This design was run with modified .lib files in place of the original ASAP7 PDK's. Gate delays, capacitances and power were changed (see the excerpt below), so these are not the results of the original ASAP7. The PDK's .lef, .gds and wire RC files are unchanged.

<file path="src/rtl/mips_multicycle_control_if.sv">
// Signal bundle between the multicycle control FSM and the datapath/memory side.
// The master modport is the control unit; the slave modport is the datapath.
interface mips_multicycle_control_if #(
    parameter int CNT_W   = 32,
    parameter int ALUOP_W = 3
);
    logic [5:0]         i_opcode;
    logic [5:0]         i_funcode;
    logic               i_zero;
    logic               i_mem_ready;
    logic               o_mem_read;
    logic               o_mem_write;
    logic               o_i_or_d;
    logic               o_ir_write;
    logic               o_pc_en;
    logic [1:0]         o_pc_source;
    logic               o_reg_write;
    logic               o_reg_dst;
    logic               o_mem_to_reg;
    logic               o_alu_src_a;
    logic [1:0]         o_alu_src_b;
    logic [ALUOP_W-1:0] o_alu_op;
    logic               o_ext_zero;
    logic               o_halted;
    logic [3:0]         o_state;
    logic [CNT_W-1:0]   o_cycle_count;
    logic [CNT_W-1:0]   o_instr_count;

    modport master (
        input  i_opcode, i_funcode, i_zero, i_mem_ready,
        output o_mem_read, o_mem_write, o_i_or_d, o_ir_write, o_pc_en, o_pc_source,
               o_reg_write, o_reg_dst, o_mem_to_reg, o_alu_src_a, o_alu_src_b,
               o_alu_op, o_ext_zero, o_halted, o_state, o_cycle_count, o_instr_count
    );

    modport slave (
        output i_opcode, i_funcode, i_zero, i_mem_ready,
        input  o_mem_read, o_mem_write, o_i_or_d, o_ir_write, o_pc_en, o_pc_source,
               o_reg_write, o_reg_dst, o_mem_to_reg, o_alu_src_a, o_alu_src_b,
               o_alu_op, o_ext_zero, o_halted, o_state, o_cycle_count, o_instr_count
    );
endinterface

</file>
<file path="src/rtl/mips_multicycle_control.sv">
// Multicycle MIPS control FSM: sequences fetch/decode/execute/memory/writeback,
// stalls on mem_ready and counts cycles and retired instructions.
module mips_multicycle_control #(
    parameter int CNT_W   = 32,
    parameter int ALUOP_W = 3
) (
    input logic                        i_clock,
    input logic                        i_reset,
    mips_multicycle_control_if.master  bus
);
    typedef enum logic [3:0] {
        S_FETCH     = 4'd0,
        S_DECODE    = 4'd1,
        S_MEM_ADDR  = 4'd2,
        S_MEM_READ  = 4'd3,
        S_MEM_WB    = 4'd4,
        S_MEM_WRITE = 4'd5,
        S_R_EXEC    = 4'd6,
        S_R_WB      = 4'd7,
        S_BRANCH    = 4'd8,
        S_JUMP      = 4'd9,
        S_I_EXEC    = 4'd10,
        S_I_WB      = 4'd11,
        S_HALT      = 4'd12
    } state_t;

    localparam logic [5:0] OP_RTYPE = 6'b000000;
    localparam logic [5:0] OP_LW    = 6'b100011;
    localparam logic [5:0] OP_SW    = 6'b101011;
    localparam logic [5:0] OP_BEQ   = 6'b000100;
    localparam logic [5:0] OP_BNE   = 6'b000101;
    localparam logic [5:0] OP_J     = 6'b000010;
    localparam logic [5:0] OP_ADDI  = 6'b001000;
    localparam logic [5:0] OP_ANDI  = 6'b001100;
    localparam logic [5:0] OP_ORI   = 6'b001101;
    localparam logic [5:0] OP_SLTI  = 6'b001010;

    localparam logic [ALUOP_W-1:0] ALU_ADD  = ALUOP_W'(0);
    localparam logic [ALUOP_W-1:0] ALU_SUB  = ALUOP_W'(1);
    localparam logic [ALUOP_W-1:0] ALU_FUNC = ALUOP_W'(2);
    localparam logic [ALUOP_W-1:0] ALU_AND  = ALUOP_W'(3);
    localparam logic [ALUOP_W-1:0] ALU_OR   = ALUOP_W'(4);
    localparam logic [ALUOP_W-1:0] ALU_SLT  = ALUOP_W'(5);

    state_t             r_state;
    state_t             w_next;
    logic [CNT_W-1:0]   r_cycle_count;
    logic [CNT_W-1:0]   r_instr_count;
    logic               w_retire;

    logic               w_mem_read, w_mem_write, w_i_or_d, w_ir_write, w_pc_en;
    logic [1:0]         w_pc_source;
    logic               w_reg_write, w_reg_dst, w_mem_to_reg, w_alu_src_a;
    logic [1:0]         w_alu_src_b;
    logic [ALUOP_W-1:0] w_alu_op;

    always_ff @(posedge i_clock or posedge i_reset) begin
        if (i_reset) r_state <= S_FETCH;
        else         r_state <= w_next;
    end

    // An instruction retires on the edge that returns the FSM to FETCH.
    assign w_retire = (w_next == S_FETCH) &&
                      (r_state inside {S_MEM_WB, S_MEM_WRITE, S_R_WB, S_BRANCH, S_JUMP, S_I_WB});

    always_ff @(posedge i_clock or posedge i_reset) begin
        if (i_reset) begin
            r_cycle_count <= '0;
            r_instr_count <= '0;
        end else begin
            if (r_state != S_HALT) r_cycle_count <= r_cycle_count + 1'b1;
            if (w_retire)          r_instr_count <= r_instr_count + 1'b1;
        end
    end

    always_comb begin
        w_next       = r_state;
        w_mem_read   = 1'b0;
        w_mem_write  = 1'b0;
        w_i_or_d     = 1'b0;
        w_ir_write   = 1'b0;
        w_pc_en      = 1'b0;
        w_pc_source  = 2'b00;
        w_reg_write  = 1'b0;
        w_reg_dst    = 1'b0;
        w_mem_to_reg = 1'b0;
        w_alu_src_a  = 1'b0;
        w_alu_src_b  = 2'b00;
        w_alu_op     = ALU_ADD;
        unique case (r_state)
            S_FETCH: begin
                w_mem_read  = 1'b1;
                w_alu_src_b = 2'b01;
                w_ir_write  = bus.i_mem_ready;
                w_pc_en     = bus.i_mem_ready;
                if (bus.i_mem_ready) w_next = S_DECODE;
            end
            S_DECODE: begin
                w_alu_src_b = 2'b11;
                case (bus.i_opcode)
                    OP_RTYPE:                           w_next = S_R_EXEC;
                    OP_LW, OP_SW:                       w_next = S_MEM_ADDR;
                    OP_BEQ, OP_BNE:                     w_next = S_BRANCH;
                    OP_J:                               w_next = S_JUMP;
                    OP_ADDI, OP_ANDI, OP_ORI, OP_SLTI:  w_next = S_I_EXEC;
                    default:                            w_next = S_HALT;
                endcase
            end
            S_MEM_ADDR: begin
                w_alu_src_a = 1'b1;
                w_alu_src_b = 2'b10;
                w_next      = (bus.i_opcode == OP_SW) ? S_MEM_WRITE : S_MEM_READ;
            end
            S_MEM_READ: begin
                w_mem_read = 1'b1;
                w_i_or_d   = 1'b1;
                if (bus.i_mem_ready) w_next = S_MEM_WB;
            end
            S_MEM_WB: begin
                w_reg_write  = 1'b1;
                w_mem_to_reg = 1'b1;
                w_next       = S_FETCH;
            end
            S_MEM_WRITE: begin
                w_mem_write = 1'b1;
                w_i_or_d    = 1'b1;
                if (bus.i_mem_ready) w_next = S_FETCH;
            end
            S_R_EXEC: begin
                w_alu_src_a = 1'b1;
                w_alu_op    = ALU_FUNC;
                w_next      = S_R_WB;
            end
            S_R_WB: begin
                w_reg_write = 1'b1;
                w_reg_dst   = 1'b1;
                w_next      = S_FETCH;
            end
            S_BRANCH: begin
                w_alu_src_a = 1'b1;
                w_alu_op    = ALU_SUB;
                w_pc_source = 2'b01;
                w_pc_en     = (bus.i_opcode == OP_BNE) ? ~bus.i_zero : bus.i_zero;
                w_next      = S_FETCH;
            end
            S_JUMP: begin
                w_pc_source = 2'b10;
                w_pc_en     = 1'b1;
                w_next      = S_FETCH;
            end
            S_I_EXEC: begin
                w_alu_src_a = 1'b1;
                w_alu_src_b = 2'b10;
                case (bus.i_opcode)
                    OP_ANDI: w_alu_op = ALU_AND;
                    OP_ORI:  w_alu_op = ALU_OR;
                    OP_SLTI: w_alu_op = ALU_SLT;
                    default: w_alu_op = ALU_ADD;
                endcase
                w_next = S_I_WB;
            end
            S_I_WB: begin
                w_reg_write = 1'b1;
                w_next      = S_FETCH;
            end
            default: w_next = S_HALT;
        endcase
    end

    // Reset is asynchronous, so strobes are masked combinationally while it is held.
    assign bus.o_mem_read    = w_mem_read  & ~i_reset;
    assign bus.o_mem_write   = w_mem_write & ~i_reset;
    assign bus.o_ir_write    = w_ir_write  & ~i_reset;
    assign bus.o_pc_en       = w_pc_en     & ~i_reset;
    assign bus.o_reg_write   = w_reg_write & ~i_reset;
    assign bus.o_i_or_d      = w_i_or_d;
    assign bus.o_pc_source   = w_pc_source;
    assign bus.o_reg_dst     = w_reg_dst;
    assign bus.o_mem_to_reg  = w_mem_to_reg;
    assign bus.o_alu_src_a   = w_alu_src_a;
    assign bus.o_alu_src_b   = w_alu_src_b;
    assign bus.o_alu_op      = w_alu_op;
    assign bus.o_ext_zero    = (bus.i_opcode == OP_ANDI) || (bus.i_opcode == OP_ORI);
    assign bus.o_halted      = (r_state == S_HALT);
    assign bus.o_state       = r_state;
    assign bus.o_cycle_count = r_cycle_count;
    assign bus.o_instr_count = r_instr_count;
endmodule

</file>
<file path="src/flat_wrapper.sv">
// flat-port wrapper written by rule: the top's interface ports become plain ports
module mips_multicycle_control_flat 
#(
    parameter int CNT_W   = 32,
    parameter int ALUOP_W = 3
)
  (i_clock, i_reset, bus_i_opcode, bus_i_funcode, bus_i_zero, bus_i_mem_ready, bus_o_mem_read, bus_o_mem_write, bus_o_i_or_d, bus_o_ir_write, bus_o_pc_en, bus_o_pc_source, bus_o_reg_write, bus_o_reg_dst, bus_o_mem_to_reg, bus_o_alu_src_a, bus_o_alu_src_b, bus_o_alu_op, bus_o_ext_zero, bus_o_halted, bus_o_state, bus_o_cycle_count, bus_o_instr_count);
  mips_multicycle_control_if #(.CNT_W(CNT_W), .ALUOP_W(ALUOP_W)) bus_i ();
  input logic i_clock;
  input logic i_reset;
  input wire logic [$bits(bus_i.i_opcode)-1:0] bus_i_opcode;
  input wire logic [$bits(bus_i.i_funcode)-1:0] bus_i_funcode;
  input wire logic [$bits(bus_i.i_zero)-1:0] bus_i_zero;
  input wire logic [$bits(bus_i.i_mem_ready)-1:0] bus_i_mem_ready;
  output wire logic [$bits(bus_i.o_mem_read)-1:0] bus_o_mem_read;
  output wire logic [$bits(bus_i.o_mem_write)-1:0] bus_o_mem_write;
  output wire logic [$bits(bus_i.o_i_or_d)-1:0] bus_o_i_or_d;
  output wire logic [$bits(bus_i.o_ir_write)-1:0] bus_o_ir_write;
  output wire logic [$bits(bus_i.o_pc_en)-1:0] bus_o_pc_en;
  output wire logic [$bits(bus_i.o_pc_source)-1:0] bus_o_pc_source;
  output wire logic [$bits(bus_i.o_reg_write)-1:0] bus_o_reg_write;
  output wire logic [$bits(bus_i.o_reg_dst)-1:0] bus_o_reg_dst;
  output wire logic [$bits(bus_i.o_mem_to_reg)-1:0] bus_o_mem_to_reg;
  output wire logic [$bits(bus_i.o_alu_src_a)-1:0] bus_o_alu_src_a;
  output wire logic [$bits(bus_i.o_alu_src_b)-1:0] bus_o_alu_src_b;
  output wire logic [$bits(bus_i.o_alu_op)-1:0] bus_o_alu_op;
  output wire logic [$bits(bus_i.o_ext_zero)-1:0] bus_o_ext_zero;
  output wire logic [$bits(bus_i.o_halted)-1:0] bus_o_halted;
  output wire logic [$bits(bus_i.o_state)-1:0] bus_o_state;
  output wire logic [$bits(bus_i.o_cycle_count)-1:0] bus_o_cycle_count;
  output wire logic [$bits(bus_i.o_instr_count)-1:0] bus_o_instr_count;
  assign bus_i.i_opcode = bus_i_opcode;
  assign bus_i.i_funcode = bus_i_funcode;
  assign bus_i.i_zero = bus_i_zero;
  assign bus_i.i_mem_ready = bus_i_mem_ready;
  assign bus_o_mem_read = bus_i.o_mem_read;
  assign bus_o_mem_write = bus_i.o_mem_write;
  assign bus_o_i_or_d = bus_i.o_i_or_d;
  assign bus_o_ir_write = bus_i.o_ir_write;
  assign bus_o_pc_en = bus_i.o_pc_en;
  assign bus_o_pc_source = bus_i.o_pc_source;
  assign bus_o_reg_write = bus_i.o_reg_write;
  assign bus_o_reg_dst = bus_i.o_reg_dst;
  assign bus_o_mem_to_reg = bus_i.o_mem_to_reg;
  assign bus_o_alu_src_a = bus_i.o_alu_src_a;
  assign bus_o_alu_src_b = bus_i.o_alu_src_b;
  assign bus_o_alu_op = bus_i.o_alu_op;
  assign bus_o_ext_zero = bus_i.o_ext_zero;
  assign bus_o_halted = bus_i.o_halted;
  assign bus_o_state = bus_i.o_state;
  assign bus_o_cycle_count = bus_i.o_cycle_count;
  assign bus_o_instr_count = bus_i.o_instr_count;
  mips_multicycle_control #(.CNT_W(CNT_W), .ALUOP_W(ALUOP_W)) u_core (.i_clock(i_clock), .i_reset(i_reset), .bus(bus_i));
endmodule
</file>
<file path="config.mk">
export PLATFORM = asap7
export DESIGN_NAME = mips_multicycle_control_flat
export DESIGN_NICKNAME = d
export VERILOG_FILES = /design/src/rtl/mips_multicycle_control_if.sv /design/src/rtl/mips_multicycle_control.sv /design/src/flat_wrapper.sv
export SDC_FILE = /design/constraint.sdc
export NUM_CORES = 1
export LEC_CHECK = 0
export ABC_CLOCK_PERIOD_IN_PS = 370
export BC_NLDM_LIB_FILES = /design/modified/asap7sc7p5t_AO_RVT_FF_nldm_211120.lib /design/modified/asap7sc7p5t_INVBUF_RVT_FF_nldm_220122.lib /design/modified/asap7sc7p5t_OA_RVT_FF_nldm_211120.lib /design/modified/asap7sc7p5t_SIMPLE_RVT_FF_nldm_211120.lib /design/modified/asap7sc7p5t_SEQ_RVT_FF_nldm_220123.lib
export BUFFER_PORTS_ARGS = -buffer_cell BUFx2_ASAP7_75t_R
export CELL_PAD_IN_SITES_DETAIL_PLACEMENT = 0
export CELL_PAD_IN_SITES_GLOBAL_PLACEMENT = 2
export CORE_UTILIZATION = 37
export CORNER = BC
export CTS_BUF_LIST = BUFx8_ASAP7_75t_R
export CTS_CLUSTER_DIAMETER = 15
export DETAILED_ROUTE_END_ITERATION = 7
export PLACE_DENSITY = 0.85
export SYNTH_ARGS = -nofsm -noshare
export SYNTH_HDL_FRONTEND = slang
export SYNTH_SLANG_ARGS = --single-unit
</file>
<file path="constraint.sdc">
# times in ps, capacitances in fF
create_clock -name i_clock -period 370 [get_ports i_clock]
set_clock_uncertainty 5 [all_clocks]
set_input_delay 55.5 -clock i_clock [delete_from_list [all_inputs] [get_ports i_clock]]
set_output_delay 55.5 -clock i_clock [all_outputs]
set_load 1 [all_outputs]
</file>
<file path="asap7_excerpts/config.mk">
# Excerpt of asap7/config.mk
# A value set with ?= is a default, which the design's own settings replace.
export DONT_USE_CELLS          = *x1p*_ASAP7* *xp*_ASAP7*
export DONT_USE_CELLS          += SDF* ICG*
export IO_PLACER_H             ?= M4
export IO_PLACER_V             ?= M5
export PLACE_DENSITY ?= 0.60
export MIN_ROUTING_LAYER       ?= M2
export MIN_CLK_ROUTING_LAYER   ?= M4
export MAX_ROUTING_LAYER       ?= M7
</file>
<file path="asap7_excerpts/tech.lef">
# Excerpt of asap7/lef/asap7_tech_1x_201209.lef
LAYER M2
  TYPE ROUTING ;
  DIRECTION HORIZONTAL ;
  WIDTH 0.018 ;
  PITCH 0.045 0.036 ;
END M2
LAYER M3
  TYPE ROUTING ;
  DIRECTION VERTICAL ;
  PITCH 0.036 ;
  WIDTH 0.018 ;
END M3
LAYER M4
  TYPE ROUTING ;
  DIRECTION HORIZONTAL ;
  PITCH 0.048 ;
  WIDTH 0.024 ;
END M4
LAYER M5
  TYPE ROUTING ;
  DIRECTION VERTICAL ;
  PITCH 0.048 ;
  WIDTH 0.024 ;
END M5
LAYER M6
  TYPE ROUTING ;
  DIRECTION HORIZONTAL ;
  PITCH 0.064 ;
  WIDTH 0.032 ;
END M6
LAYER M7
  TYPE ROUTING ;
  DIRECTION VERTICAL ;
  PITCH 0.064 ;
  WIDTH 0.032 ;
  TYPE ROUTING ;
  DIRECTION VERTICAL ;
END M7
# Excerpt of asap7/lef/asap7sc7p5t_28_R_1x_220121a.lef
SITE asap7sc7p5t
  CLASS CORE ;
  SIZE 0.054 BY 0.270 ;
END asap7sc7p5t
</file>
<file path="asap7_excerpts/setRC.tcl">
# Excerpt of asap7/setRC.tcl
# Resistance in kohm and capacitance in fF, per um of wire. Final timing uses extracted values instead.
set_layer_rc -layer M2 -resistance 4.62311E-02 -capacitance 1.84542E-01
set_layer_rc -layer M3 -resistance 3.63251E-02 -capacitance 1.53955E-01
set_layer_rc -layer M4 -resistance 2.03083E-02 -capacitance 1.89434E-01
set_layer_rc -layer M5 -resistance 1.93005E-02 -capacitance 1.71593E-01
set_layer_rc -layer M6 -resistance 1.18619E-02 -capacitance 1.76146E-01
set_layer_rc -layer M7 -resistance 1.25311E-02 -capacitance 1.47030E-01
set_wire_rc -signal -resistance 3.23151E-02 -capacitance 1.73323E-01
set_wire_rc -clock -resistance 5.13971E-02 -capacitance 1.44549E-01
</file>
<file path="asap7_excerpts/modified/cells.lib">
/* Modified .lib (not the original ASAP7 values) */
/* An excerpt, not the whole library; the values are the modified ones that the flow read. It holds,
   for a selection of cell families, the type with the most total area after synthesis of the first
   run. It also covers part of the worst setup path after layout of the first run. Some of that
   path's arcs have their delay table, with only the index points near the path's slews and loads.
   The other tables are samples, cut to their first index points. Units and nominal conditions, the
   same in each file, are given once. Other cells, attributes and tables are omitted. */
/* /design/modified/asap7sc7p5t_AO_RVT_FF_nldm_211120.lib (modified) */
library (asap7sc7p5t_AO_RVT_FF_nldm_211120) {
  delay_model : table_lookup;
  capacitive_load_unit (1,ff);
  leakage_power_unit : "1pW";
  time_unit : "1ps";
  voltage_unit : "1V";
  nom_voltage : 0.77;
  lu_table_template (delay_template_7x7_x1) {
    variable_1 : input_net_transition;
    variable_2 : total_output_net_capacitance;
  }
  cell (AO21x1_ASAP7_75t_R) {
    area : 0.08748;
    leakage_power () {
      value : 150.088;
    }
    pin (Y) {
      direction : output;
      function : "(A1 * A2) + (B)";
      timing () {
        related_pin : "A1";
        timing_sense : positive_unate;
        timing_type : combinational;
        cell_rise (delay_template_7x7_x1) {
          index_1 ("5, 10");
          index_2 ("0.72, 1.44, 2.88");
          values ( \
            "15.628, 18.511, 23.675", \
            "16.7408, 19.6285, 24.7856" \
          );
        }
      }
    }
    pin (A1) {
      direction : input;
      capacitance : 0.533207;
    }
    pin (A2) {
      direction : input;
      capacitance : 0.545389;
    }
    pin (B) {
      direction : input;
      capacitance : 0.545638;
    }
  }
}
/* /design/modified/asap7sc7p5t_INVBUF_RVT_FF_nldm_220122.lib (modified) */
library (asap7sc7p5t_INVBUF_RVT_FF_nldm_211120) {
  lu_table_template (delay_template_7x7_x1) {
    variable_1 : input_net_transition;
    variable_2 : total_output_net_capacitance;
  }
  power_lut_template (power_template_7x7_x1) {
    variable_1 : input_transition_time;
    variable_2 : total_output_net_capacitance;
  }
  cell (BUFx2_ASAP7_75t_R) {
    area : 0.0729;
    pin (Y) {
      direction : output;
      function : "A";
      timing () {
        related_pin : "A";
        timing_sense : positive_unate;
        timing_type : combinational;
        cell_fall (delay_template_7x7_x1) {
          index_1 ("5, 10, 20, 40");
          index_2 ("1.44, 2.88, 5.76");
          values ( \
            "14.3328, 16.6979, 20.7805", \
            "16.0853, 18.4523, 22.5035", \
            "19.4297, 21.806, 25.8601", \
            "24.517, 27.0317, 31.2241" \
          );
        }
      }
    }
    pin (A) {
      direction : input;
      capacitance : 0.675139;
    }
  }
  cell (BUFx6f_ASAP7_75t_R) {
    area : 0.1458;
    leakage_power () {
      value : 386.176;
    }
    pin (Y) {
      direction : output;
      function : "A";
    }
    pin (A) {
      direction : input;
      capacitance : 1.5598;
    }
  }
  cell (INVx1_ASAP7_75t_R) {
    area : 0.04374;
    leakage_power () {
      value : 50.5551;
    }
    pin (Y) {
      direction : output;
      function : "!A";
      timing () {
        related_pin : "A";
        timing_sense : negative_unate;
        timing_type : combinational;
        cell_fall (delay_template_7x7_x1) {
          index_1 ("40, 80");
          index_2 ("5.76, 11.52, 23.04");
          values ( \
            "31.0649, 46.6339, 76.9179", \
            "40.6147, 60.4599, 91.333" \
          );
        }
      }
      internal_power () {
        related_pin : "A";
        rise_power (power_template_7x7_x1) {
          index_1 ("5, 10, 20");
          index_2 ("0.72, 1.44, 2.88");
          values ( \
            "0.120208, 0.123803, 0.126753", \
            "0.115739, 0.117903, 0.120093", \
            "0.1173, 0.118146, 0.118851" \
          );
        }
      }
    }
    pin (A) {
      direction : input;
      capacitance : 0.587996;
    }
  }
}
/* /design/modified/asap7sc7p5t_OA_RVT_FF_nldm_211120.lib (modified) */
library (asap7sc7p5t_OA_RVT_FF_nldm_211120) {
  lu_table_template (delay_template_7x7_x1) {
    variable_1 : input_net_transition;
    variable_2 : total_output_net_capacitance;
  }
  cell (OA211x2_ASAP7_75t_R) {
    area : 0.11664;
    pin (Y) {
      direction : output;
      function : "(A1 * B * C) + (A2 * B * C)";
      timing () {
        related_pin : "A2";
        timing_sense : positive_unate;
        timing_type : combinational;
        cell_fall (delay_template_7x7_x1) {
          index_1 ("10, 20, 40");
          index_2 ("1.44, 2.88, 5.76");
          values ( \
            "36.7497, 41.096, 48.1967", \
            "41.5221, 45.8688, 52.8916", \
            "50.3175, 54.6287, 61.688" \
          );
        }
      }
    }
    pin (A1) {
      direction : input;
      capacitance : 0.557401;
    }
    pin (A2) {
      direction : input;
      capacitance : 0.587532;
    }
    pin (B) {
      direction : input;
      capacitance : 0.450128;
    }
    pin (C) {
      direction : input;
      capacitance : 0.460679;
    }
  }
  cell (OA21x2_ASAP7_75t_R) {
    area : 0.10206;
    pin (Y) {
      direction : output;
      function : "(A1 * B) + (A2 * B)";
      timing () {
        related_pin : "A2";
        timing_sense : positive_unate;
        timing_type : combinational;
        cell_fall (delay_template_7x7_x1) {
          index_1 ("5, 10, 20");
          index_2 ("1.44, 2.88, 5.76");
          values ( \
            "26.3496, 30.2262, 36.6591", \
            "28.5291, 32.3262, 38.7532", \
            "33.209, 37.0244, 43.4368" \
          );
        }
      }
    }
    pin (A1) {
      direction : input;
      capacitance : 0.636908;
    }
    pin (A2) {
      direction : input;
      capacitance : 0.667945;
    }
    pin (B) {
      direction : input;
      capacitance : 0.655411;
    }
  }
  cell (OAI21x1_ASAP7_75t_R) {
    area : 0.11664;
    leakage_power () {
      value : 176.739;
    }
    pin (Y) {
      direction : output;
      function : "(!A1 * !A2) + (!B)";
    }
    pin (A1) {
      direction : input;
      capacitance : 1.27639;
    }
    pin (A2) {
      direction : input;
      capacitance : 1.11129;
    }
    pin (B) {
      direction : input;
      capacitance : 1.42026;
    }
  }
}
/* /design/modified/asap7sc7p5t_SIMPLE_RVT_FF_nldm_211120.lib (modified) */
library (asap7sc7p5t_SIMPLE_RVT_FF_nldm_250407) {
  lu_table_template (delay_template_7x7) {
    variable_1 : input_net_transition;
    variable_2 : total_output_net_capacitance;
  }
  power_lut_template (power_template_7x7) {
    variable_1 : input_transition_time;
    variable_2 : total_output_net_capacitance;
  }
  cell (AND2x2_ASAP7_75t_R) {
    area : 0.08748;
    cell_leakage_power : 107.84;
    leakage_power () {
      value : 107.84;
    }
    pin (Y) {
      direction : output;
      function : "(A * B)";
      timing () {
        related_pin : "B";
        timing_sense : positive_unate;
        timing_type : combinational;
        cell_fall (delay_template_7x7) {
          index_1 ("20, 40, 80");
          index_2 ("1.44, 2.88, 5.76");
          values ( \
            "19.145, 21.4177, 25.3352", \
            "24.0512, 26.4676, 30.484", \
            "30.9876, 33.5916, 37.8172" \
          );
        }
      }
    }
    pin (A) {
      direction : input;
      capacitance : 0.639046;
    }
    pin (B) {
      direction : input;
      capacitance : 0.652022;
    }
  }
  cell (NAND2x1_ASAP7_75t_R) {
    area : 0.08748;
    cell_leakage_power : 148.236;
    leakage_power () {
      value : 148.236;
    }
    pin (Y) {
      direction : output;
      function : "(!A) + (!B)";
      timing () {
        related_pin : "A";
        timing_sense : negative_unate;
        timing_type : combinational;
        cell_rise (delay_template_7x7) {
          index_1 ("5, 10");
          index_2 ("0.72, 1.44");
          values ( \
            "7.13454, 8.97662", \
            "8.64246, 10.4955" \
          );
        }
      }
    }
    pin (A) {
      direction : input;
      capacitance : 1.28399;
    }
    pin (B) {
      direction : input;
      capacitance : 1.28585;
    }
  }
  cell (NOR2x1_ASAP7_75t_R) {
    area : 0.08748;
    cell_leakage_power : 71.5617;
    leakage_power () {
      value : 71.5617;
    }
    pin (Y) {
      direction : output;
      function : "(!A * !B)";
      timing () {
        related_pin : "A";
        timing_sense : negative_unate;
        timing_type : combinational;
        cell_rise (delay_template_7x7) {
          index_1 ("5, 10, 20");
          index_2 ("0.72, 1.44, 2.88");
          values ( \
            "10.6399, 13.6022, 19.3961", \
            "12.551, 15.6079, 21.4308", \
            "15.0132, 18.6578, 25.128" \
          );
        }
      }
    }
    pin (A) {
      direction : input;
      capacitance : 1.37269;
    }
    pin (B) {
      direction : input;
      capacitance : 1.39128;
    }
  }
  cell (OR3x1_ASAP7_75t_R) {
    area : 0.08748;
    cell_leakage_power : 150.71;
    leakage_power () {
      value : 150.71;
    }
    pin (Y) {
      direction : output;
      function : "(A) + (B) + (C)";
      timing () {
        related_pin : "A";
        timing_sense : positive_unate;
        timing_type : combinational;
        cell_rise (delay_template_7x7) {
          index_1 ("5, 10, 20");
          index_2 ("0.72, 1.44, 2.88");
          values ( \
            "8.38785, 10.1355, 13.4113", \
            "9.56945, 11.3193, 14.6014", \
            "11.1834, 12.9585, 16.2855" \
          );
        }
      }
    }
    pin (A) {
      direction : input;
      capacitance : 0.83673;
    }
    pin (B) {
      direction : input;
      capacitance : 0.784879;
    }
    pin (C) {
      direction : input;
      capacitance : 0.827223;
    }
  }
  cell (TIEHIx1_ASAP7_75t_R) {
    area : 0.04374;
    cell_leakage_power : 0.908088;
    leakage_power () {
      value : 0.908088;
    }
    pin (H) {
      direction : output;
      function : "1";
    }
  }
  cell (XNOR2x2_ASAP7_75t_R) {
    area : 0.16038;
    cell_leakage_power : 230.004;
    leakage_power () {
      value : 230.004;
    }
    pin (Y) {
      direction : output;
      function : "(A * B) + (!A * !B)";
      timing () {
        related_pin : "A";
        timing_sense : non_unate;
        timing_type : combinational;
        cell_rise (delay_template_7x7) {
          index_1 ("5, 10, 20");
          index_2 ("1.44, 2.88");
          values ( \
            "28.4074, 31.5137", \
            "29.9903, 33.104", \
            "32.7607, 35.8704" \
          );
        }
      }
      internal_power () {
        related_pin : "B";
        rise_power (power_template_7x7) {
          index_1 ("5, 10");
          index_2 ("1.44, 2.88");
          values ( \
            "0.948132, 0.963095", \
            "0.939075, 0.953142" \
          );
        }
      }
    }
    pin (A) {
      direction : input;
      capacitance : 1.32033;
    }
    pin (B) {
      direction : input;
      capacitance : 1.23749;
    }
  }
}
/* /design/modified/asap7sc7p5t_SEQ_RVT_FF_nldm_220123.lib (modified) */
library (asap7sc7p5t_SEQ_RVT_FF_nldm_220123) {
  lu_table_template (delay_template_7x7) {
    variable_1 : input_net_transition;
    variable_2 : total_output_net_capacitance;
  }
  power_lut_template (passive_power_template_7x1) {
    variable_1 : input_transition_time;
  }
  cell (DFFASRHQNx1_ASAP7_75t_R) {
    area : 0.37908;
    leakage_power () {
      value : 305.074;
    }
    pin (QN) {
      direction : output;
      function : "IQN";
      timing () {
        related_pin : "CLK";
        timing_sense : non_unate;
        timing_type : rising_edge;
        cell_rise (delay_template_7x7) {
          index_1 ("10, 20");
          index_2 ("2.88, 5.76, 11.52");
          values ( \
            "62.1834, 74.7622, 96.2122", \
            "65.7034, 78.2861, 99.7281" \
          );
        }
      }
    }
    pin (CLK) {
      direction : input;
      capacitance : 0.452837;
      internal_power () {
        when : "(!D * !RESETN * !SETN * !QN)";
        rise_power (passive_power_template_7x1) {
          index_1 ("5, 10");
          values ( \
            "0.30774, 0.303287" \
          );
        }
      }
    }
    pin (D) {
      direction : input;
      capacitance : 0.561086;
    }
    pin (RESETN) {
      direction : input;
      capacitance : 0.722618;
    }
    pin (SETN) {
      direction : input;
      capacitance : 1.04801;
    }
    ff (IQN,IQNN) {
      clear : "!SETN";
      clocked_on : "CLK";
      next_state : "!D";
      preset : "!RESETN";
    }
  }
}
</file>
The following results are with the modified .lib, not the original.
# Yosys cells after proc, flatten, opt, wreduce, memory -nomap -nowiden
# Index checks and enable logic that the tools add are counted.
dict set report classes {
  reduce_logical 15
  n_addsub 2
  eq_ne 22
  n_bitwise 7
  mux 20
}
# operator count
set ops {}
lappend ops {{$add 32x1->32 const B} 2}
lappend ops {{$pmux 4 s8} 1}
lappend ops {{$eq 6x4->1 const B} 4}
lappend ops {{$eq 4x4->1 const B} 5}
lappend ops {{$pmux 4 s5} 1}
lappend ops {{$pmux 3 s3} 2}
lappend ops {{$eq 4x3->1 const B} 4}
lappend ops {{$eq 6x3->1 const B} 2}
lappend ops {{$eq 6x6->1 const B} 2}
lappend ops {{$mux 4} 3}
lappend ops {{$reduce_or 2->1} 5}
lappend ops {{$mux 1} 9}
lappend ops {{$eq 4x2->1 const B} 2}
lappend ops {{$logic_not 4->1} 2}
lappend ops {{$reduce_or 4->1} 2}
lappend ops {{$eq 6x2->1 const B} 1}
lappend ops {{$logic_not 6->1} 1}
lappend ops {{$pmux 2 s3} 1}
lappend ops {{$reduce_bool 6->1} 1}
lappend ops {{$and 1x1->1} 5}
lappend ops {{$reduce_or 5->1} 1}
lappend ops {{$eq 4x1->1 const B} 1}
lappend ops {{$ne 4x4->1 const B} 1}
lappend ops {{$pmux 2 s2} 1}
lappend ops {{other kinds (6)} 7}
dict set report totals {
  input_bits 16
  word_cells 69
  out_inout_bits 86
  ff_bits 68
}

# Logic depth before layout (Yosys ltp)
# Gate-level depths: netlist of the first run.
dict set report logic_depth {
  word_depth 6
  mapped_depth 9
  mapped_depth_nobuf 6
}

# Worst setup path after synthesis of the first run
# Ideal clock, no wire load.
dict set report synth_path {
  path_type {input-to-output}
  start {input i_reset}
  end {output bus_o_reg_write}
  required_ps 309.5
  slack_ps 38.3
  arrival_ps 271.2
  n_path_buf 0
  cell_stages 2
  path_cell_list {INVx1 OA21x2}
}
dict set report synth_via {
  elab_chain_cells 2
}
# item line
set synth_rtl {}
lappend synth_rtl {{from (decl)} flat_wrapper.sv:10} ;# input logic i_reset;
lappend synth_rtl {{$not 1->1} mips_multicycle_control.sv:175} ;# assign bus.o_reg_write = w_reg_write & ~i_reset;
lappend synth_rtl {{$and 1x1->1} mips_multicycle_control.sv:175}
lappend synth_rtl {{to (decl)} flat_wrapper.sv:21} ;# output wire logic [$bits(bus_i.o_reg_write)-1:0] bus_o_reg_write;
# Every way passes these cells.

# Worst setup path after layout of the first run
dict set report layout_path {
  start {register u_core.r_state[3] (netlist: u_core.bus.o_state[3])}
  end {output bus_o_reg_write}
}
dict set report layout_via {
  elab_chain_cells 4
  word_cells_on_any_way 6
  classes_between {3 x eq/ne; 1 x mux; 1 x bitwise; 1 x reduce/logical}
}
# item line
set layout_rtl {}
lappend layout_rtl {{from (decl)} mips_multicycle_control.sv:45} ;# state_t r_state;
lappend layout_rtl {{from (signal assigned)} mips_multicycle_control.sv:59} ;# else r_state <= w_next;
lappend layout_rtl {{$eq 4x4->1 / $eq 4x3->1 (equally long branches)} mips_multicycle_control.sv:90} ;# unique case (r_state)
lappend layout_rtl {{$reduce_or 3->1 (no source line) *} -}
lappend layout_rtl {{$mux 1 *} mips_multicycle_control.sv:90}
lappend layout_rtl {{$and 1x1->1 *} mips_multicycle_control.sv:175}
# Every way passes the cells marked *; elsewhere a longest branch is shown, timed or not.

# Use of the excerpt's cells after synthesis of the first run
# cell count total_area_um2
set synth_cell_usage {}
lappend synth_cell_usage {DFFASRHQNx1 68 25.777}
lappend synth_cell_usage {XNOR2x2 38 6.094}
lappend synth_cell_usage {INVx1 76 3.324}
lappend synth_cell_usage {OR3x1 24 2.100}
lappend synth_cell_usage {AND2x2 22 1.925}
lappend synth_cell_usage {OAI21x1 13 1.516}
lappend synth_cell_usage {AO21x1 13 1.137}
lappend synth_cell_usage {NOR2x1 9 0.787}
lappend synth_cell_usage {BUFx6f 4 0.583}
lappend synth_cell_usage {BUFx2 6 0.437}
lappend synth_cell_usage {OA211x2 3 0.350}
lappend synth_cell_usage {OA21x2 3 0.306}
lappend synth_cell_usage {NAND2x1 2 0.175}
lappend synth_cell_usage {TIEHIx1 1 0.044}
lappend synth_cell_usage {{types not in the excerpt (22)} 98 11.372}
lappend synth_cell_usage {{all cells} 380 55.929}

# Cell delays on the worst setup path of the routed design of the first run
# With extracted wires. A load is pins plus wire; the timer also models wire resistance, so a delay can differ from the table's value at that load.
dict set report layout_launch {
  path_type {reg-to-output}
  launch_clk_at_ps 43.8
}
# cell pins edges wire_delay_in_ps input_transition_ps load_fF arc_delay_ps
set layout_arcs {}
lappend layout_arcs {DFFASRHQNx1 {CLK to QN} {rise to rise} 0.0 11.4 8.09 83.5}
lappend layout_arcs {INVx1 {A to Y} {rise to fall} 0.9 76.9 6.87 43.3}
lappend layout_arcs {AND2x2 {B to Y} {fall to fall} 0.2 58.6 3.91 31.1}
lappend layout_arcs {OA211x2 {A2 to Y} {fall to fall} 0.4 15.3 0.89 37.6}
lappend layout_arcs {OA21x2 {A2 to Y} {fall to fall} 0.1 15.4 0.92 29.6}
lappend layout_arcs {BUFx2 {A to Y} {fall to fall} 0.1 10.6 1.22 15.9}
dict set report layout_path_end {
  arrival_ps 286.5
  required_ps 309.5
  slack_ps 23.0
}

The following results are with the modified .lib, not the original.
==> impl_metrics.ini, run 1 <==
[logic_synthesis]
synth_xor_area_share_pct = 15.8
synth_cells = 380
synth_area_leaders = DFFASRHQNx1 (46%), XNOR2x2 (11%), INVx1 (5.9%), XNOR2x1 (4.4%), OR3x1 (3.8%)
ys_seq_area_share_pct = 46.1
yosysUniqueCellTypes = 36
synth_compound_area_share_pct = 7.51
syn-mean-instance-area_um2 = 0.147
synth_comb_area_leader = simple AND/OR/NAND/NOR gates
yosys_warnings = 1
synth_top_area_share_pct = 46.1
synthFlopType = DFFASRHQNx1
synth_seq_cells = 68
yosys.area_share.simple_pct = 22.2
synthAdderAreaFrac_pct = 0
synth_top_area_cell = DFFASRHQNx1
async_flop_share_pct = 100
syn_area_um2 = 55.9

[power]
ir_worst_vdd_uv = 3020
p_total_mw = 0.954
power_density_nw_per_um2 = 13600
p_leak_nw = 60.6

[setup_path]
cp-start-kind = flop
required_ps = 310
cp.arrival_ps = 287
crit_type = flop to output pin
path_max_fanout = 9
critPathCaptureType = output pin

[global_route]
gr-usage-all-layers_pct = 6.79
overflow = 0
grt_pass1_vias = 3779
grt_pass1_wl_mm = 1.83
grt_max_degree = 69

[min_path]
hold_class = primary input to flop

[clocking]
ctsResizeCount = 0
cts_num_sinks = 68
cts_setup_buffers = 0
clk_latency_ps = 44
root_buffer = BUFx8
cts_hold_buf = 0
clk_pin_slew_ps = 11
htreeDepth = 3
cts_tree = built
cts_made_buffers = 9
cts_buffer_depth = 2

[routing]
wl_m2_um = 436
routedWlPerCell_um = 1.68
drt-initial-drc-count = 69
wl_mm = 1.08
viasPerCell = 6.06
num_vias = 3891
dr_wl_m3_um = 502
wl_m4_um = 108
drc = 0
dr.pass1.iters = 4
ant_nets = 0

[finish]
final_cell_mix = BUFx2 (95), INVx1 (77), DFFASRHQNx1 (68), TIEHIx1 (68), XNOR2x2 (38)
final_area_um2 = 69.9
area_growth_pct = 24.9
layout_commonest_cell = BUFx2
diodes = 0
fin_cells = 642
drive_gt1_share_pct = 37.3
utilization_pct = 46.9
nets = 563

[sta]
tns_ps = 0
setup_viol = 0
relSlewSlack_pct = 53.2
hold_violations = 0
timing.fmax_mhz = 2880
tightestPinTransition_ps = 150
grt_setup_unrepaired = no
min_period_over_period_pct = 93.8
whs_ps = 38.9
slew_viol_final = 0
fin_crit_ps = 347
worst_slack_ps = 23.0

[placement]
port-buffer-count = 95
dp_hpwl_um = 831
dp_worst_setup_slack_ps = 58.1
place_inst = 626
dpl-instance-area_um2 = 67.8
place_congestion = 0.532

[run]
cap_violations = 0

[die]
initial_utilization_pct = 37.6
die_w_um = 14.3
fp.dieH_um = 14.3
die_area_um2 = 204
rows = 45
core_area_um2 = 149
io_pins = 102

[run_status]
status = completed
-- where the power goes --
| part | switching [mW] | internal (mW) |
|---|---|---|
| clock network | 0.0985 | 0.158 |
| logic | 0.183 | 0.197 |
| registers | 0.0619 | 0.256 |
| total | 0.343 | 0.611 |
-- cells in the mapped netlist, types with 2 or more instances --
library cell and instances:
OAI21x1 13, OR4x2 5, BUFx6f 4, NAND2x1 2, OR4x1 18, XNOR2x2 38, OR5x1 10, INVx1 76
AO21x1 13, OA21x2 3, BUFx2 6, OR3x4 2, NOR2x1 9, AND4x1 4, DFFASRHQNx1 68, XNOR2x1 14
XOR2x2 2, AND5x1 3, OR3x1 24, AND2x2 22, AND3x1 16, OR3x2 2, OA211x2 3, AO32x1 3
OR2x2 9
-- cell type report --
class | instances | area (um^2)
repair buffers | 99 | 7.28
clock inverters | 6 | 0.379
well taps | 90 | 2.62
flip-flops and latches | 68 | 25.8
clock buffers | 10 | 1.75
inverters | 79 | 3.65
multi-input cells | 222 | 25.5
fillers | 833 | 79.1
tie cells | 68 | 2.97
-- cell families (layout without fill, tap and decap cells) --
group           Yosys count  after routing
compound gates           39             39
xor+xnor                 54             54
buf+inv                  89            194
flops                    68             68
other cells               1             68
simple gates            129            129
-- layer usage --
layer | vias to the layer above | part of all wire [%] | GRT usage [%]
M1 | 1495 | - | -
M2 | 2144 | 40 | 15.1
M3 | 199 | 46 | 12.8
M4 | 53 | 10 | 3.25
M5 | 0 | 3.1 | 2.31
M6 | 0 | 0 | 0
M7 | - | 0 | 0
-- flip-flops by register name, summed over array words and instances, names as in the netlist --
register                  count
u_core.bus.o_state            4
u_core.bus.o_instr_count     32
u_core.bus.o_cycle_count     32
-- worst max-delay path: stages (launching register included) --
cell and delay [ps]:
DFFASRHQNx1 83, INVx1 43, AND2x2 31, OA211x2 38
OA21x2 30, BUFx2 16
-- path summary, 6_finish.rpt --
check | start | slack, ps | depth (start not counted) | to
worst min-delay path | bus_i_opcode[4] | 39 | 3 | u_core.bus.o_state[3]
worst min register to register | u_core.bus.o_instr_count[31] | 51 | 2 | u_core.bus.o_instr_count[31]
worst max register to register | u_core.bus.o_state[1] | 53 | 6 | u_core.bus.o_instr_count[18]
min in group asynchronous | i_reset | 55 | 3 | u_core.bus.o_state[0]
worst max-delay path | u_core.bus.o_state[3] | 23 | 5 | bus_o_reg_write
max in group asynchronous | i_reset | 271 | 3 | u_core.bus.o_cycle_count[31]
(Power assumes the default switching activity.)
==> run 2: changes to the inputs <==
--- a/config.mk
+++ b/config.mk
@@ -5,7 +5,7 @@
 export SDC_FILE = /design/constraint.sdc
 export NUM_CORES = 1
 export LEC_CHECK = 0
-export ABC_CLOCK_PERIOD_IN_PS = 370
+export ABC_CLOCK_PERIOD_IN_PS = 340
 export BC_NLDM_LIB_FILES = /design/modified/asap7sc7p5t_AO_RVT_FF_nldm_211120.lib /design/modified/asap7sc7p5t_INVBUF_RVT_FF_nldm_220122.lib /design/modified/asap7sc7p5t_OA_RVT_FF_nldm_211120.lib /design/modified/asap7sc7p5t_SIMPLE_RVT_FF_nldm_211120.lib /design/modified/asap7sc7p5t_SEQ_RVT_FF_nldm_220123.lib
 export BUFFER_PORTS_ARGS = -buffer_cell BUFx2_ASAP7_75t_R
 export CELL_PAD_IN_SITES_DETAIL_PLACEMENT = 0
==> constraint.sdc (replaced) <==
# times in ps, capacitances in fF
create_clock -name i_clock -period 340 [get_ports i_clock]
set_clock_uncertainty 5 [all_clocks]
set_input_delay 51 -clock i_clock [delete_from_list [all_inputs] [get_ports i_clock]]
set_output_delay 51 -clock i_clock [all_outputs]
set_load 1 [all_outputs]
The following results are with the modified .lib, not the original.
==> impl_metrics.ini, run 2 (same netlist as run 1, synthesis figures left out) <==
[placement]
dpl-instance-area_um2 = 68.0
dp_hpwl_um = 833
port-buffer-count = 95
place_congestion = 0.528
dp_worst_setup_slack_ps = 37.6
place_inst = 629

[setup_path]
required_ps = 284
crit_type = flop to output pin
cp-start-kind = flop
slowest_delay_ps = 70
reg2reg_depth = 7
cp.arrival_ps = 262
path_max_fanout = 11
critPathCaptureType = output pin
crit_chain = BUFx3, INVx1, AND2x2, OA211x2, OA21x2, BUFx2
slowest_stage = DFFASRHQNx1

[clocking]
htreeDepth = 3
root_buffer = BUFx8
cts_buffer_depth = 2
cts_setup_buffers = 0
clk_pin_slew_ps = 11
cts_tree = built
cts_num_sinks = 68
clk_latency_ps = 45
ctsResizeCount = 0
cts_hold_buf = 0
cts_made_buffers = 9

[global_route]
grt_util_m2_pct = 14.4
gr-usage-all-layers_pct = 6.61
grt_pass1_wl_mm = 1.78
grt.busiest_layer = M2
overflow = 0
grt_max_degree = 69
use_m4_pct = 2.91
grt_pass1_vias = 3753
grtUsagem3_pct = 12.7

[finish]
fin_cells = 648
multiInputGateArea_um2 = 25.5
diodes = 0
layout_commonest_cell = BUFx2
fill_cells = 816
area_growth_pct = 26.1
final_cell_mix = BUFx2 (95), INVx1 (76), DFFASRHQNx1 (68), TIEHIx1 (68), XNOR2x2 (38)
nets = 569
drive_gt1_share_pct = 38.2
ff_latch_area_um2 = 25.8
final_area_um2 = 70.5

[sta]
hold_violations = 0
slew_viol_final = 0
tightestPinTransition_ps = 169
relSlewSlack_pct = 47.2
setup_viol = 0
worst_slack_ps = 21.9
grt_setup_unrepaired = no
tns_ps = 0
fin_crit_ps = 318
min_period_over_period_pct = 93.5
timing.fmax_mhz = 3140

[die]
initial_utilization_pct = 37.6
core_area_um2 = 149
io_pins = 102
die_area_um2 = 204
fp.dieH_um = 14.3
rows = 45
die_w_um = 14.3

[run_status]
status = completed

[routing]
wl_mm = 1.09
ant_nets = 0
viasPerCell = 6.06
num_vias = 3925
routedWlPerCell_um = 1.68
drc = 0
dr.pass1.iters = 4
drt-initial-drc-count = 104

[run]
cap_violations = 0

[min_path]
hold_class = primary input to flop
holdPathStages = 4

[power]
power_density_nw_per_um2 = 15200
ir_worst_vdd_uv = 3370
p_leak_nw = 61.8
## run 2: cell count changes in the layout (fill, tap and decap cells not counted)
| cell | before | now |
|---|---|---|
| INVx3 | 1 | 0 |
| INVx1 | 77 | 76 |
| BUFx3 | 4 | 10 |
| BUFx8 | 10 | 11 |
| INVx2 | 4 | 5 |
## run 2: routing by layer
| metal | share of wire [%] | wire length, um |
|---|---|---|
| M5 | 3.4 | 37 |
| M4 | 8.9 | 97 |
| M3 | 48 | 525 |
| M6 | 0 | 0 |
| M2 | 39 | 426 |
| M7 | 0 | 0 |
## run 2: area by class of cell
type | count | share of cell area (%)
inverters | 79 | 5.17
multi-input cells | 222 | 36.1
clock buffers | 11 | 2.73
flip-flops and latches | 68 | 36.6
well taps | 90 | 3.72
clock inverters | 5 | 0.455
repair buffers | 105 | 11.1
tie cells | 68 | 4.22
## run 2: power by group
group | internal, mW | switching, mW
clock network | 0.188 | 0.107
registers | 0.279 | 0.0627
logic | 0.226 | 0.208
## run 2: final timing paths
path / start / endpoint / slack (ps)
worst max-delay path: u_core.bus.o_state[3] / bus_o_reg_write / 22
worst min register to register: u_core.bus.o_cycle_count[31] / u_core.bus.o_cycle_count[31] / 51
worst min-delay path: bus_i_opcode[4] / u_core.bus.o_state[1] / 35
max in group asynchronous: i_reset / u_core.bus.o_instr_count[25] / 234
min in group asynchronous: i_reset / u_core.bus.o_state[2] / 44
worst max register to register: u_core.bus.o_state[0] / u_core.bus.o_instr_count[8] / 48
## run 2: metrics by stage
step | hold WS [ps] | utilization [%] | power [mW]
3_3_place_gp | 50.3 | 45.7 | 0.771
4_1_cts | 32.5 | 47.2 | 1.07
3_5_place_dp | 50.7 | 45.7 | 0.774
2_1_floorplan | 47.9 | - | 0.649
5_1_grt | 34.1 | 47.4 | 1.11
6_report | 34.9 | 47.4 | 1.07
## run 2: worst max-delay path: cells and delay by family (launching register included)
kind	cells	cell delay [ps]
compound gates	2	66
buf+inv	3	58
flops	1	70
simple gates	1	21
